### src/rtl/opb_insel_sequencer.sv
// rtl/opb_insel_sequencer.sv - OPB slave that steps a table of input-select words on fabric sync pulses
module opb_insel_sequencer #(
   parameter logic [31:0] C_BASEADDR   = 32'h01014000,
   parameter logic [31:0] C_HIGHADDR   = 32'h010140FF,
   parameter int          C_OPB_AWIDTH = 32,
   parameter int          C_OPB_DWIDTH = 32,
   parameter string       C_FAMILY     = "virtex5"
) (
   input  logic                    OPB_Clk,
   input  logic                    OPB_Rst,
   input  logic [0:C_OPB_AWIDTH-1] OPB_ABus,
   input  logic [0:3]              OPB_BE,
   input  logic [0:C_OPB_DWIDTH-1] OPB_DBus,
   input  logic                    OPB_RNW,
   input  logic                    OPB_select,
   input  logic                    OPB_seqAddr,
   output logic [0:C_OPB_DWIDTH-1] Sl_DBus,
   output logic                    Sl_xferAck,
   output logic                    Sl_errAck,
   output logic                    Sl_retry,
   output logic                    Sl_toutSup,
   input  logic                    sync_in,
   output logic [31:0]             insel_data,
   output logic                    insel_valid,
   output logic [2:0]              insel_index
);

   localparam string lp_unused_family = C_FAMILY;

   localparam logic [1:0] ST_IDLE  = 2'd0;
   localparam logic [1:0] ST_ARMED = 2'd1;
   localparam logic [1:0] ST_RUN   = 2'd2;

   logic [1:0]  r_state;
   logic        r_run;
   logic [2:0]  r_last_idx;
   logic [15:0] r_dwell;
   logic [15:0] r_dwell_cnt;
   logic [15:0] r_wrap_cnt;
   logic [2:0]  r_index;
   logic [31:0] r_data;
   logic        r_valid;
   logic        r_ack;
   logic [31:0] r_rdata;
   logic [31:0] r_table [0:7];

   logic [31:0] w_addr;
   logic [31:0] w_wdata;
   logic [3:0]  w_be;
   logic [31:0] w_mask;
   logic [5:0]  w_word;
   logic        w_hit;
   logic        w_wr;
   logic [31:0] w_rd;
   logic [31:0] w_merged;
   logic        w_run_nxt;
   logic [2:0]  w_next_idx;
   logic        w_unused_seqaddr;

   // OPB is big-endian numbered, so a straight assignment puts bit 0 at value bit 31
   assign w_addr   = OPB_ABus;
   assign w_wdata  = OPB_DBus;
   assign w_be     = OPB_BE;
   assign w_mask   = {{8{w_be[3]}}, {8{w_be[2]}}, {8{w_be[1]}}, {8{w_be[0]}}};
   assign w_word   = w_addr[7:2];
   assign w_hit    = OPB_select && (w_addr >= C_BASEADDR) && (w_addr <= C_HIGHADDR) && !r_ack;
   assign w_wr     = w_hit && !OPB_RNW;
   assign w_merged = (w_rd & ~w_mask) | (w_wdata & w_mask);
   assign w_run_nxt  = (w_wr && w_word == 6'h00 && w_be[0]) ? w_wdata[0] : r_run;
   assign w_next_idx = (r_index >= r_last_idx) ? 3'd0 : r_index + 3'd1;
   assign w_unused_seqaddr = OPB_seqAddr;

   always_comb begin
      w_rd = 32'h0;
      if (w_word == 6'h00)
         w_rd = {21'h0, r_last_idx, 7'h0, r_run};
      else if (w_word == 6'h01)
         w_rd = {r_wrap_cnt, 10'h0, r_state, 1'b0, r_index};
      else if (w_word == 6'h02)
         w_rd = {16'h0, r_dwell};
      else if (w_word[5:3] == 3'b010)
         w_rd = r_table[w_word[2:0]];
   end

   always_ff @(posedge OPB_Clk) begin
      if (OPB_Rst) begin
         r_state     <= ST_IDLE;
         r_run       <= 1'b0;
         r_last_idx  <= 3'd0;
         r_dwell     <= 16'h0;
         r_dwell_cnt <= 16'h0;
         r_wrap_cnt  <= 16'h0;
         r_index     <= 3'd0;
         r_data      <= 32'h0;
         r_valid     <= 1'b0;
         r_ack       <= 1'b0;
         r_rdata     <= 32'h0;
         for (int i = 0; i < 8; i++) r_table[i] <= 32'h0;
      end else begin
         r_ack   <= w_hit;
         r_rdata <= (w_hit && OPB_RNW) ? w_rd : 32'h0;
         r_valid <= 1'b0;

         // STATUS and unmapped words fall through: their writes are dropped
         if (w_wr && w_word == 6'h00) begin
            r_run      <= w_run_nxt;
            r_last_idx <= w_merged[10:8];
         end
         if (w_wr && w_word == 6'h02)
            r_dwell <= w_merged[15:0];
         if (w_wr && w_word[5:3] == 3'b010)
            r_table[w_word[2:0]] <= w_merged;

         // A run change decided this cycle takes priority over a coincident sync
         case (r_state)
            ST_IDLE: begin
               if (w_run_nxt) begin
                  r_state    <= ST_ARMED;
                  r_wrap_cnt <= 16'h0;
               end
            end
            ST_ARMED: begin
               if (!w_run_nxt) begin
                  r_state <= ST_IDLE;
               end else if (sync_in) begin
                  r_data      <= r_table[0];
                  r_index     <= 3'd0;
                  r_dwell_cnt <= r_dwell;
                  r_valid     <= 1'b1;
                  r_state     <= ST_RUN;
               end
            end
            ST_RUN: begin
               if (!w_run_nxt) begin
                  r_state <= ST_IDLE;
               end else if (sync_in) begin
                  if (r_dwell_cnt != 16'h0) begin
                     r_dwell_cnt <= r_dwell_cnt - 16'h1;
                  end else begin
                     r_data      <= r_table[w_next_idx];
                     r_index     <= w_next_idx;
                     r_dwell_cnt <= r_dwell;
                     r_valid     <= 1'b1;
                     if (w_next_idx == 3'd0) r_wrap_cnt <= r_wrap_cnt + 16'h1;
                  end
               end
            end
            default: r_state <= ST_IDLE;
         endcase
      end
   end

   assign Sl_DBus     = r_rdata;
   assign Sl_xferAck  = r_ack;
   assign Sl_errAck   = 1'b0;
   assign Sl_retry    = 1'b0;
   assign Sl_toutSup  = 1'b0;
   assign insel_data  = r_data;
   assign insel_valid = r_valid;
   assign insel_index = r_index;

endmodule

### config.mk
export PLATFORM = asap7
export DESIGN_NAME = opb_insel_sequencer
export DESIGN_NICKNAME = d
export VERILOG_FILES = /design/src/rtl/opb_insel_sequencer.sv
export SDC_FILE = /design/constraint.sdc
export NUM_CORES = 1
export LEC_CHECK = 0
export ABC_AREA = 1
export BUFFER_PORTS_ARGS = -buffer_cell BUFx2_ASAP7_75t_R
export CAP_MARGIN = 15
export CORE_ASPECT_RATIO = 1.2
export CORE_MARGIN = 1
export CORE_UTILIZATION = 50
export CORNER = TC
export DETAILED_ROUTE_END_ITERATION = 16
export HOLD_SLACK_MARGIN = 2.0
export PLACE_DENSITY = 0.69
export SLEW_MARGIN = 20
export SYNTH_ARGS = -nofsm -noshare
export SYNTH_HDL_FRONTEND = slang
export SYNTH_SLANG_ARGS = --single-unit
### constraint.sdc
# times in ps, capacitances in fF
create_clock -name OPB_Clk -period 900 [get_ports OPB_Clk]
set_input_delay 180 -clock OPB_Clk [delete_from_list [all_inputs] [get_ports OPB_Clk]]
set_output_delay 180 -clock OPB_Clk [all_outputs]
set_load 10 [all_outputs]
==> summary.md, run 1 <==
| Metric | Value |
|---|---|
| Share of the cycle needed by the critical path after routing | between 60% and 70% |
| Worst Skew | 11.4 ps |
| Worst path cell trace | BUFx3, INVx2, NAND2x1, NOR2x1, INVx1, NOR2x1, NAND3x1, AOI21x1, BUFx3, NAND3x1, AOI21x1 |
| Placed cells | around 3100 |
| Buf/Inv on CP | 4 |
| Cell Rows | 107 |
| Final antenna-violating net count | 0 |
| CP max-delay cell | INVx2 |
| Drt drc | 0 |
| Post-Route WL | 9460 um |
| Count of unique library cells instantiated by Yosys | 34 |
| DRT Pass-1 Iters | 6 |
| Die width | 26.2 um |
| Slew Viols, Final | 0 |
| Gr usage total | 13.8% |
| Layout Cells excl Fill | 3097 |
| FMAX | 1600 MHz |
| Finish-stage setup viols | 0 |
| Die ar. | 810 sq um |
| DR top layer | M7 |
| PortBufs | 139 |
| Syn Area/Cell | approximately 0.12 sq um |
| Post-CTS Setup Inserts | 0 |
| Setup crit end kind | flop |
| RSZ-0062 raised after global routing | false |
| Largest net degree at the start of global routing | 79 |
| Slew headroom | between 10% and 20% |
| Sequential cell area | between 100 and 150 sq um |
| Vias in the first global route | around 24000 |
| Lkg Pwr | 0.337 uW |
| DR WL/cell | 3.05 um |
| Total power | 973 uW |
| Die Height | 31.0 um |
| Dpl hpwl | 6190 um |
| Status | completed |
| FILL cells | 3485 |
| Initial Utilization | 50.3% |
| FF+latch count, synth | 379 |
| Pwr dens | around 2700 nW/um^2 |
| Io pins | approximately 150 |
| CTS buffer count | 23 |
| M3 wire length | 4950 um |
| Area growth syn-to-layout | 3.76% |
| First-pass GRT wire length | ~14000 um |
| DR vias | 26000 |
| Total grt overflow | 0 |
| Ys Warns | 1 |
| Critical Path RT | 982 ps |
| Clock Sinks | 379 |
| Buffer type at the clock tree root | BUFx8 |
| Worst setup SP type | primary input |
| Crit Path Class | primary input to flop |
| Core Region | between 600 and 700 sq um |
| Top delay family on crit path | buffers and inverters |
| Post-Syn Area | approximately 350 sq um |
| Max VDD drop | 1350 uV |
| Most frequent cells in the layout | 378 x DFFHQNx1, 372 x INVx1, 342 x NAND2x1 |
| Setup TNS | 0 ps |
| Clock Tree Buf Depth | 3 |
| Worst endpoint data arrival time | 707 ps |
| Worst-path maximum fanout | 43 |
| CTS Hold Bufs | 0 |
| Layout cell share with drive strength beyond 1 | between 10 and 15% |
| Maxcap violations | 0 |
| Fin nets | 2940 |
| Worst reg2reg setup slack | 316 ps |
| Most common cell after layout, fill and taps aside | DFFHQNx1 |
| Multi-input logic area | 204 sq um |
| Final min period | 625 ps |
| DR iter-0 viols | 397 |
| CTS tree | done |
| Clk pin slew, worst setup/hold paths | 17 ps |
| M4 wire length | between 900 and 1000 um |
| Synth Instances | 2885 |
| N_diodes | 0 |
| # resized after CTS | 0 |
| Seq/Total Area, Yosys | 31.6% |
| Hold Fails Final Rpt | 0 |
| M2 wire length | 3170 um |
| Insertion delay to the later sink of the worst-skew pair | 99 ps |
| Hold Path Class | flop to flop |
| Vias per cell | 8.38 |
| Largest stage delay on the critical path | approximately 87 ps |
| Gpl congestion | 0.602 |
| H-tree levels | 1 |
| Worst Tran Pin Value | 259 ps |
## power by group
group | switching [uW] | internal [uW]
Sequential | 0.000000165 | 499
Combinational | 47.9 | 11.6
Clock | 189 | 226
## cells in the mapped netlist
library cell | count | area share, %
XOR2x2 | 10 | 0.46
OA211x2 | 1 | 0.033
INVx4 | 1 | 0.025
AOI21x1 | 203 | 6.8
BUFx4f | 6 | 0.20
AO21x1 | 269 | 6.7
NOR2x2 | 2 | 0.083
AND4x1 | 3 | 0.087
BUFx2 | 166 | 3.5
XNOR2x2 | 3 | 0.14
BUFx6f | 10 | 0.42
DFFHQNx1 | 379 | 32
OAI22x1 | 54 | 2.2
INVx1 | 374 | 4.7
INVx5 | 2 | 0.058
NAND2x2 | 7 | 0.29
INVx2 | 10 | 0.17
AO22x1 | 96 | 3.6
AND2x2 | 60 | 1.5
OA21x2 | 43 | 1.3
NAND2x1 | 342 | 8.5
OA22x2 | 5 | 0.21
OR2x2 | 3 | 0.075
BUFx3 | 46 | 1.1
NOR3x1 | 6 | 0.27
AND3x1 | 41 | 1.0
AOI211x1 | 4 | 0.20
OR4x1 | 2 | 0.058
NOR2x1 | 222 | 5.5
NAND3x1 | 129 | 5.9
AOI22x1 | 57 | 2.4
OR3x1 | 10 | 0.25
OAI21x1 | 318 | 11
TIELOx1 | 1 | 0.012
## state kept, by name, summed over array words and instances (netlist names)
signal and count:
r_last_idx 3, Sl_xferAck 1, r_wrap_cnt 16, r_state 2
r_table 256, insel_index 3, r_dwell_cnt 16, r_dwell 16
Sl_DBus 32, r_run 1, insel_data 32, insel_valid 1
## layout make-up
class                      instances  share of cell area, %
tap                              214                   1.72
tie                                3                 0.0361
multi-input combinational       1890                   56.1
inverter                         387                   4.77
clock buffer                      37                   2.66
timing repair buffer             182                   4.04
sequential                       379                   30.4
clock inverter                     5                  0.189
## worst register-to-register path, stage delays in order (launching register included)
cell and delay (ps):
DFFHQNx1 69, INVx1 120, AND3x1 58, AOI21x1 17, BUFx3 87, AND2x2 102
INVx4 71, OAI21x1 28, AOI21x1 14
## cells by family (layout without fill, tap and decap cells)
kind of cell,count (synthesis),count (layout),share of synthesized area (%)
AO/OA/AOI/OAI,1050,1050,34.0
XOR/XNOR,13,13,0.596
buffers and inverters,615,611,10.1
flip-flops,379,379,31.6
other,1,3,0.0125
AND/OR/NAND/NOR,827,827,23.7
## metrics by stage
stage / cell area [sq um] / hold WS [ps] / util, % / setup slack, ps
finish: 363 / 51.3 / 52.2 / 275
global route: 363 / 52.6 / 52.2 / 265
global placement: 352 / 50.8 / 50.6 / 193
CTS: 363 / 51.3 / 52.1 / 294
floorplan: 350 / 49.7 / - / 432
detailed placement: 352 / 51.4 / 50.6 / 196
## path summary, 6_finish.rpt
kind                  from              to  cells after the start
max reg2reg     r_state[1]   r_wrap_cnt[2]                      8
min          r_table[2][1]   r_table[2][1]                      1
min reg2reg  r_table[2][1]   r_table[2][1]                      1
max           OPB_ABus[29]  insel_data[27]                     11
## per-layer routing
layer | GRT usage, % | vias up
M2 | 30.4 | 14400
M1 | - | 9476
M3 | 30.7 | 1875
M5 | 3.40 | 2
M4 | 1.80 | 216
M6 | 0 | 2
M7 | 0 | -
Note: power is estimated with default switching activity, not from simulation.
==> run 2: changes to the inputs <==
Settings changed: ABC_AREA 1 to 0, PLACE_DENSITY 0.69 to 0.7.
Clock period 900 ps to 620 ps, I/O delays scaled along.
==> run 2 against run 1 <==
  * Global-route usage grew 0.86 points
  * Critical endpoint is now insel_index[1]
  * Clock skew shrank 0.84 ps
  * Design area shrank 8.6%
  * Sequential share of layout area grew 2.9 points
  * Non-clock buffer count grew 28
  * Sequential power grew 45%
==> summary.md, run 2 <==
| Metric | Value |
|---|---|
| Clock Sinks | 379 (unchanged) |
| Io pins | 146 (unchanged) |
| Crit Path Class | flop to output pin (was primary input to flop) |
| Worst setup SP type | flop (was primary input) |
| Share of the cycle needed by the critical path after routing | 81.3% |
| DR iter-0 viols | 689 (was 397) |
| Pwr dens | 4100 nW/um^2 (was 2680 nW/um^2) |
| Vias per cell | 9.24 (was 8.38) |
| Async SR Flop Fraction | 0% (unchanged) |
| M2 wire length | 3030 um (was 3170 um) |
| Hold Fails Final Rpt | 0 (unchanged) |
| M4 wire length | 1380 um (was 973 um) |
| N_diodes | 0 (unchanged) |
| Die Height | 29.6 um (was 31.0 um) |
| Vias in the first global route | 22200 (was 23700) |
| Slew headroom | 23.9% (was 19.0%) |
| Area growth syn-to-layout | 4.93% (was 3.76%) |
| Layout cell share with drive strength beyond 1 | 25.3% (was 13.0%) |
| DRT Pass-1 Iters | 6 (unchanged) |
| Final instance area | 332 sq um (was 363 sq um) |
| Largest cells by area after synthesis | DFFHQNx1 35%, OAI21x1 11%, OR3x1 8.2%, AO21x1 5.9%, BUFx2 5.3% (was DFFHQNx1 32%, OAI21x1 11%, NAND2x1 8.5%, AOI21x1 6.8%, AO21x1 6.7%) |
| Dpl hpwl | 5820 um (was 6190 um) |
| Final min period | 504 ps |
| Lkg Pwr | 0.330 uW (was 0.337 uW) |
| RSZ-0062 raised after global routing | false (unchanged) |
| Most instantiated cells after synthesis | 379 x DFFHQNx1, 298 x OR3x1, 292 x OAI21x1, 241 x INVx1, 228 x BUFx2 (was 379 x DFFHQNx1, 374 x INVx1, 342 x NAND2x1, 318 x OAI21x1, 269 x AO21x1) |
| Top_reg_cell synth | DFFHQNx1 (unchanged) |
| FMAX | 1980 MHz |
| Insertion delay to the later sink of the worst-skew pair | 94 ps (was 99 ps) |
| Clock Tree Buf Depth | 3 (unchanged) |
| Max VDD drop | 2590 uV (was 1350 uV) |
| Total grt overflow | 0 (unchanged) |
| Count of unique library cells instantiated by Yosys | 39 (was 34) |
| DR WL/cell | 3.37 um (was 3.05 um) |
| Placed Area | 321 sq um (was 352 sq um) |
| DR vias | 25400 (was 26000) |
| PortBufs | 139 (unchanged) |
| Fin nets | 2608 (was 2940) |
| H-tree levels | 1 (unchanged) |
| Buffer type at the clock tree root | BUFx8 (unchanged) |
| Net Sw Frac | 24.2% (was 24.3%) |
| Clock network power share | 39.4% (was 42.6%) |
| Buf/Inv on CP | 3 (was 4) |
| Final antenna-violating net count | 0 (unchanged) |
| Die width | 25.0 um (was 26.2 um) |
| Most common cell after layout, fill and taps aside | DFFHQNx1 (unchanged) |
| Gpl congestion | 0.598 (was 0.602) |
| Largest net degree at the start of global routing | 148 (was 79) |
| Critical Path RT | 496 ps (was 982 ps) |
| CTS buffer count | 21 (was 23) |
| Count leader, synth | DFFHQNx1 (unchanged) |
| Top delay family on crit path | buffers and inverters (unchanged) |
| Worst path cell trace | BUFx6f, INVx1, BUFx2 (was BUFx3, INVx2, NAND2x1, NOR2x1, INVx1, NOR2x1, NAND3x1, AOI21x1, BUFx3, NAND3x1, AOI21x1) |
| Post-CTS Setup Inserts | 0 (unchanged) |
| Top reg by flops | r_table (unchanged) |
| Clk pin slew, worst setup/hold paths | 18 ps (was 17 ps) |
| Slew Viols, Final | 0 (unchanged) |
| Maxcap violations | 0 (unchanged) |
| Worst-path maximum fanout | 15 (was 43) |
| Post-Syn Area | 316 sq um (was 350 sq um) |
| First-pass GRT wire length | 13300 um (was 13800 um) |
| Synth Instances | 2538 (was 2885) |
| Worst Tran Pin Value | 243 ps (was 259 ps) |
| Worst Skew | 10.6 ps (was 11.4 ps) |
| Worst endpoint data arrival time | 380 ps (was 707 ps) |
| Cell accounting for the most synthesized area | DFFHQNx1 (unchanged) |
| CP max-delay cell | DFFHQNx1 (was INVx2) |
| P_sw | 329 uW (was 237 uW) |
| Post-Route WL | 9270 um (was 9460 um) |
| Max reg flops | 256 (unchanged) |
| Core Region | 624 sq um (was 696 sq um) |
| Cell Rows | 101 (was 107) |
| CTS tree | done (unchanged) |
| CTS Hold Bufs | 0 (unchanged) |
| Setup crit end kind | output pin (was flop) |
| Drt drc | 0 (unchanged) |
| Syn Area/Cell | 0.125 sq um (was 0.121 sq um) |
| Largest stage delay on the critical path | 103 ps (was 87 ps) |
| Most frequent cells in the layout | 378 x DFFHQNx1, 298 x OR3x1, 292 x OAI21x1 (was 378 x DFFHQNx1, 372 x INVx1, 342 x NAND2x1) |
| Setup TNS | 0 ps (unchanged) |
| Combinational fraction of design power | 7.5% (was 6.1%) |
| Die ar. | 738 sq um (was 810 sq um) |
| Gr usage total | 14.6% (was 13.8%) |
| M3 wire length | 4510 um (was 4950 um) |
| Share of the synthesized area in the top cell type | 34.9% (was 31.6%) |
| Hold Path Class | flop to flop (unchanged) |
| Internal power | 1030 uW (was 737 uW) |
| Ys Warns | 1 (unchanged) |
| # resized after CTS | 0 (unchanged) |
| FF+latch count, synth | 379 (unchanged) |
| Finish-stage setup viols | 0 (unchanged) |
| Status | completed (unchanged) |
| Seq/Total Area, Yosys | 34.9% (was 31.6%) |
| Initial Utilization | 50.7% (was 50.3%) |
| Flop pwr share | 53.1% (was 51.2%) |
[run 2: layout make-up]
type	instances	area, sq um
multi-input combinational	1678	178
clock inverter	1	0.0729
timing repair buffer	210	18.8
fill	3165	292
clock buffer	36	8.46
tie	3	0.131
tap	202	5.89
inverter	241	10.6
sequential	379	111
[run 2: worst register-to-register path: cells and delay by family (launching register included)]
family / cells / stage delay [ps]
compound gates: 5 / 198
flops: 1 / 103
buf+inv: 3 / 142
simple gates: 1 / 26
[run 2: layer usage]
metal | up-vias | part of all wire [%] | track usage, %
M1 | 9002 | - | -
M2 | 13800 | 33 | 33.2
M3 | 2280 | 49 | 30.5
M4 | 272 | 15 | 3.74
M5 | 6 | 3.7 | 3.53
M6 | 0 | 0.097 | 0.134
M7 | - | 0 | 0
[run 2: power by group through the flow]
stage | Clock (uW) | Combinational, uW | Sequential [uW]
5_1_grt | 553 | 105 | 722
3_3_place_gp | 0 | 97.3 | 750
6_report | 537 | 102 | 724
2_1_floorplan | 0 | 77.3 | 750
4_1_cts | 535 | 98.0 | 725
3_5_place_dp | 0 | 97.7 | 750
[run 2: kinds of logic after synthesis]
family / after synthesis / synth area share [%]
compound gates: 960 / 35.8
xor+xnor: 4 / 0.203
flops: 379 / 34.9
simple gates: 714 / 20.2
buf+inv: 480 / 8.93
other cells: 1 / 0.0138
[run 2: final timing paths]
| kind | start | endpoint | slack (ps) | depth (start not counted) |
|---|---|---|---|---|
| max | insel_index[1] | insel_index[1] | 116 | 3 |
| min | insel_data[8] | insel_data[8] | 61 | 1 |
| max reg2reg | insel_index[1] | insel_data[30] | 131 | 9 |
| min reg2reg | insel_data[8] | insel_data[8] | 61 | 1 |
[run 2: metrics by stage]
stage / std cells / hold slack [ps] / setup slack (ps) / util (%) / total power, uW
2_1_floorplan: 2540 / 58.8 / 154 / - / 827
3_3_place_gp: 2707 / 62.0 / 90.4 / 51.5 / 847
3_5_place_dp: 2707 / 60.8 / 87.5 / 51.5 / 848
4_1_cts: 2744 / 61.7 / 124 / 52.8 / 1360
5_1_grt: 2750 / 63.5 / 112 / 53.2 / 1380
6_report: 2750 / 61.4 / 116 / 53.2 / 1360
==> run 3: changes to the inputs <==
Settings changed: PLACE_DENSITY 0.7 to 0.72.
Clock period 620 ps to 430 ps, I/O delays scaled along.
==> run 3 against run 2 <==
  * Combinational power up 57%
  * Final cell count grew 2.7%
  * Core utilization increased by 1.5 points
  * Sequential power grew 44%
  * Via count rose by 2.0%
  * Die area unchanged
  * Total power is 45% higher
  * Register-to-register slack got worse by 110 ps
  * Largest power group unchanged
  * Highest routed layer unchanged
==> summary.md, run 3 (synthesis gave the netlist of run 2 again) <==
| Metric | Value |
|---|---|
| Top reg by flops | r_table (unchanged) |
| H-tree levels | 1 (unchanged) |
| Buffer type at the clock tree root | BUFx8 (unchanged) |
| Worst Skew | 10.1 ps (was 10.6 ps) |
| DR vias | 25900 (was 25400) |
| Clk pin slew, worst setup/hold paths | 18 ps (about the same) |
| FILL cells | 3072 (was 3165) |
| Placed Area | 332 sq um (was 321 sq um) |
| Cell Rows | 101 (unchanged) |
| Post-Route WL | 9200 um (was 9270 um) |
| FMAX | 2410 MHz |
| RSZ-0062 raised after global routing | false (unchanged) |
| Worst setup SP type | flop (unchanged) |
| CTS tree | done (unchanged) |
| Critical Path RT | 344 ps (was 496 ps) |
| Dpl hpwl | 6120 um (was 5820 um) |
| Initial Utilization | 50.7% (unchanged) |
| Layout cell share with drive strength beyond 1 | 27.4% (was 25.3%) |
| Most frequent cells in the layout | 378 x DFFHQNx1, 298 x OR3x1, 292 x OAI21x1 (unchanged) |
| Area growth syn-to-layout | 7.92% (was 4.93%) |
| M2 wire length | 2860 um (was 3030 um) |
| Pwr dens | 5790 nW/um^2 (was 4100 nW/um^2) |
| Crit Path Class | flop to output pin (unchanged) |
| # resized after CTS | 0 (unchanged) |
| Die width | 25.0 um (unchanged) |
| Core Region | 624 sq um (unchanged) |
| Die ar. | 738 sq um (unchanged) |
| M3 wire length | 4750 um (was 4510 um) |
| Setup crit end kind | output pin (unchanged) |
| Share of the cycle needed by the critical path after routing | 96.5% |
| CTS buffer count | 21 (unchanged) |
| Post-CTS Setup Inserts | 0 (unchanged) |
| CTS Hold Bufs | 0 (unchanged) |
| Final min period | 415 ps |
| DR iter-0 viols | 655 (was 689) |
| Finish-stage setup viols | 0 (unchanged) |
| Hold Path Class | primary input to flop (was flop to flop) |
| Lkg Pwr | 0.351 uW (was 0.330 uW) |
| N_diodes | 0 (unchanged) |
| Max reg flops | 256 (unchanged) |
| Die Height | 29.6 um (unchanged) |
| Final instance area | 341 sq um (was 332 sq um) |
| Final antenna-violating net count | 0 (unchanged) |
| Most common cell after layout, fill and taps aside | DFFHQNx1 (unchanged) |
| Setup TNS | 0 ps (unchanged) |
| Vias in the first global route | 22500 (was 22200) |
| DR WL/cell | 3.26 um (was 3.37 um) |
| Slew Viols, Final | 0 (unchanged) |
| First-pass GRT wire length | 13300 um (about the same) |
| Core Util, Final | 54.7% (was 53.2%) |
| Worst-path maximum fanout | 21 (was 15) |
| Slew headroom | 13.2% (was 23.9%) |
| Sequential cell area | 111 sq um (unchanged) |
| Total grt overflow | 0 (unchanged) |
| Clock Sinks | 379 (unchanged) |
| Fin nets | 2685 (was 2608) |
| Clock Tree Buf Depth | 3 (unchanged) |
| Worst endpoint data arrival time | 329 ps (was 380 ps) |
| Largest net degree at the start of global routing | 160 (was 148) |
| Layout Cells excl Fill | 2825 (was 2750) |
| Maxcap violations | 0 (unchanged) |
| DR top layer | M6 (unchanged) |
| Gr usage total | 14.5% (was 14.6%) |
| PortBufs | 139 (unchanged) |
| Placed cells | 2788 (was 2707) |
| Gpl congestion | 0.612 (was 0.598) |
| Max VDD drop | 4170 uV (was 2590 uV) |
| Vias per cell | 9.17 (was 9.24) |
| Status | completed (unchanged) |
| Io pins | 146 (unchanged) |
| Drt drc | 0 (unchanged) |
| Worst Tran Pin Value | 278 ps (was 243 ps) |
| Insertion delay to the later sink of the worst-skew pair | 94 ps (about the same) |
| DRT Pass-1 Iters | 4 (was 6) |
| Hold Fails Final Rpt | 0 (unchanged) |
| M4 wire length | 1240 um (was 1380 um) |
| Total power | 1980 uW (was 1360 uW) |
| Multi-input logic area | 178 sq um (unchanged) |
==> run 3: cell count changes in the layout (fill, tap and decap cells not counted), sizes merged <==
cell	change
BUF	+75
==> run 3: worst paths after layout <==
kind                                     start              end  slack [ps]  cells past startpoint
worst max-delay path            insel_index[1]   insel_index[1]          15                      4
worst min-delay path                   OPB_Rst  r_dwell_cnt[14]          20                      2
worst min register to register   insel_data[3]    insel_data[3]          62                      1
worst max register to register  insel_index[0]   insel_data[11]          19                      7
==> run 3: critical path, stage by stage, from the launching register on <==
cell	delay, ps
DFFHQNx1	66
BUFx3	49
INVx1	25
BUFx3	39
BUFx2	47
==> run 3: cell type report <==
cell class	instances	share of cell area, %
multi-input cells	1678	52.0
clock inverters	1	0.0213
well taps	202	1.72
clock buffers	34	2.47
repair buffers	287	8.27
flip-flops and latches	379	32.4
tie cells	3	0.0384
inverters	241	3.09
==> run 3: report_power, final <==
part,internal [uW],switching [uW]
combinational,53.1,107
sequential,1040,0.000000502
clock,407,367
total,1500,474
==> run 3: per-stage QoR <==
| step | setup WS (ps) | hold WS (ps) |
|---|---|---|
| after global placement | 5.49 | 62.0 |
| after floorplan | 2.47 | 58.8 |
| after CTS | 15.8 | 15.6 |
| after detailed placement | 1.18 | 60.9 |
| after global routing | 5.40 | 18.6 |
| final | 15.1 | 19.7 |
==> run 3: metal layers <==
metal | GRT usage (%) | up-vias
M3 | 32.3 | 2267
M7 | 0 | -
M1 | - | 9154
M5 | 3.41 | 2
M2 | 31.1 | 14200
M6 | 0 | 0
M4 | 3.06 | 310
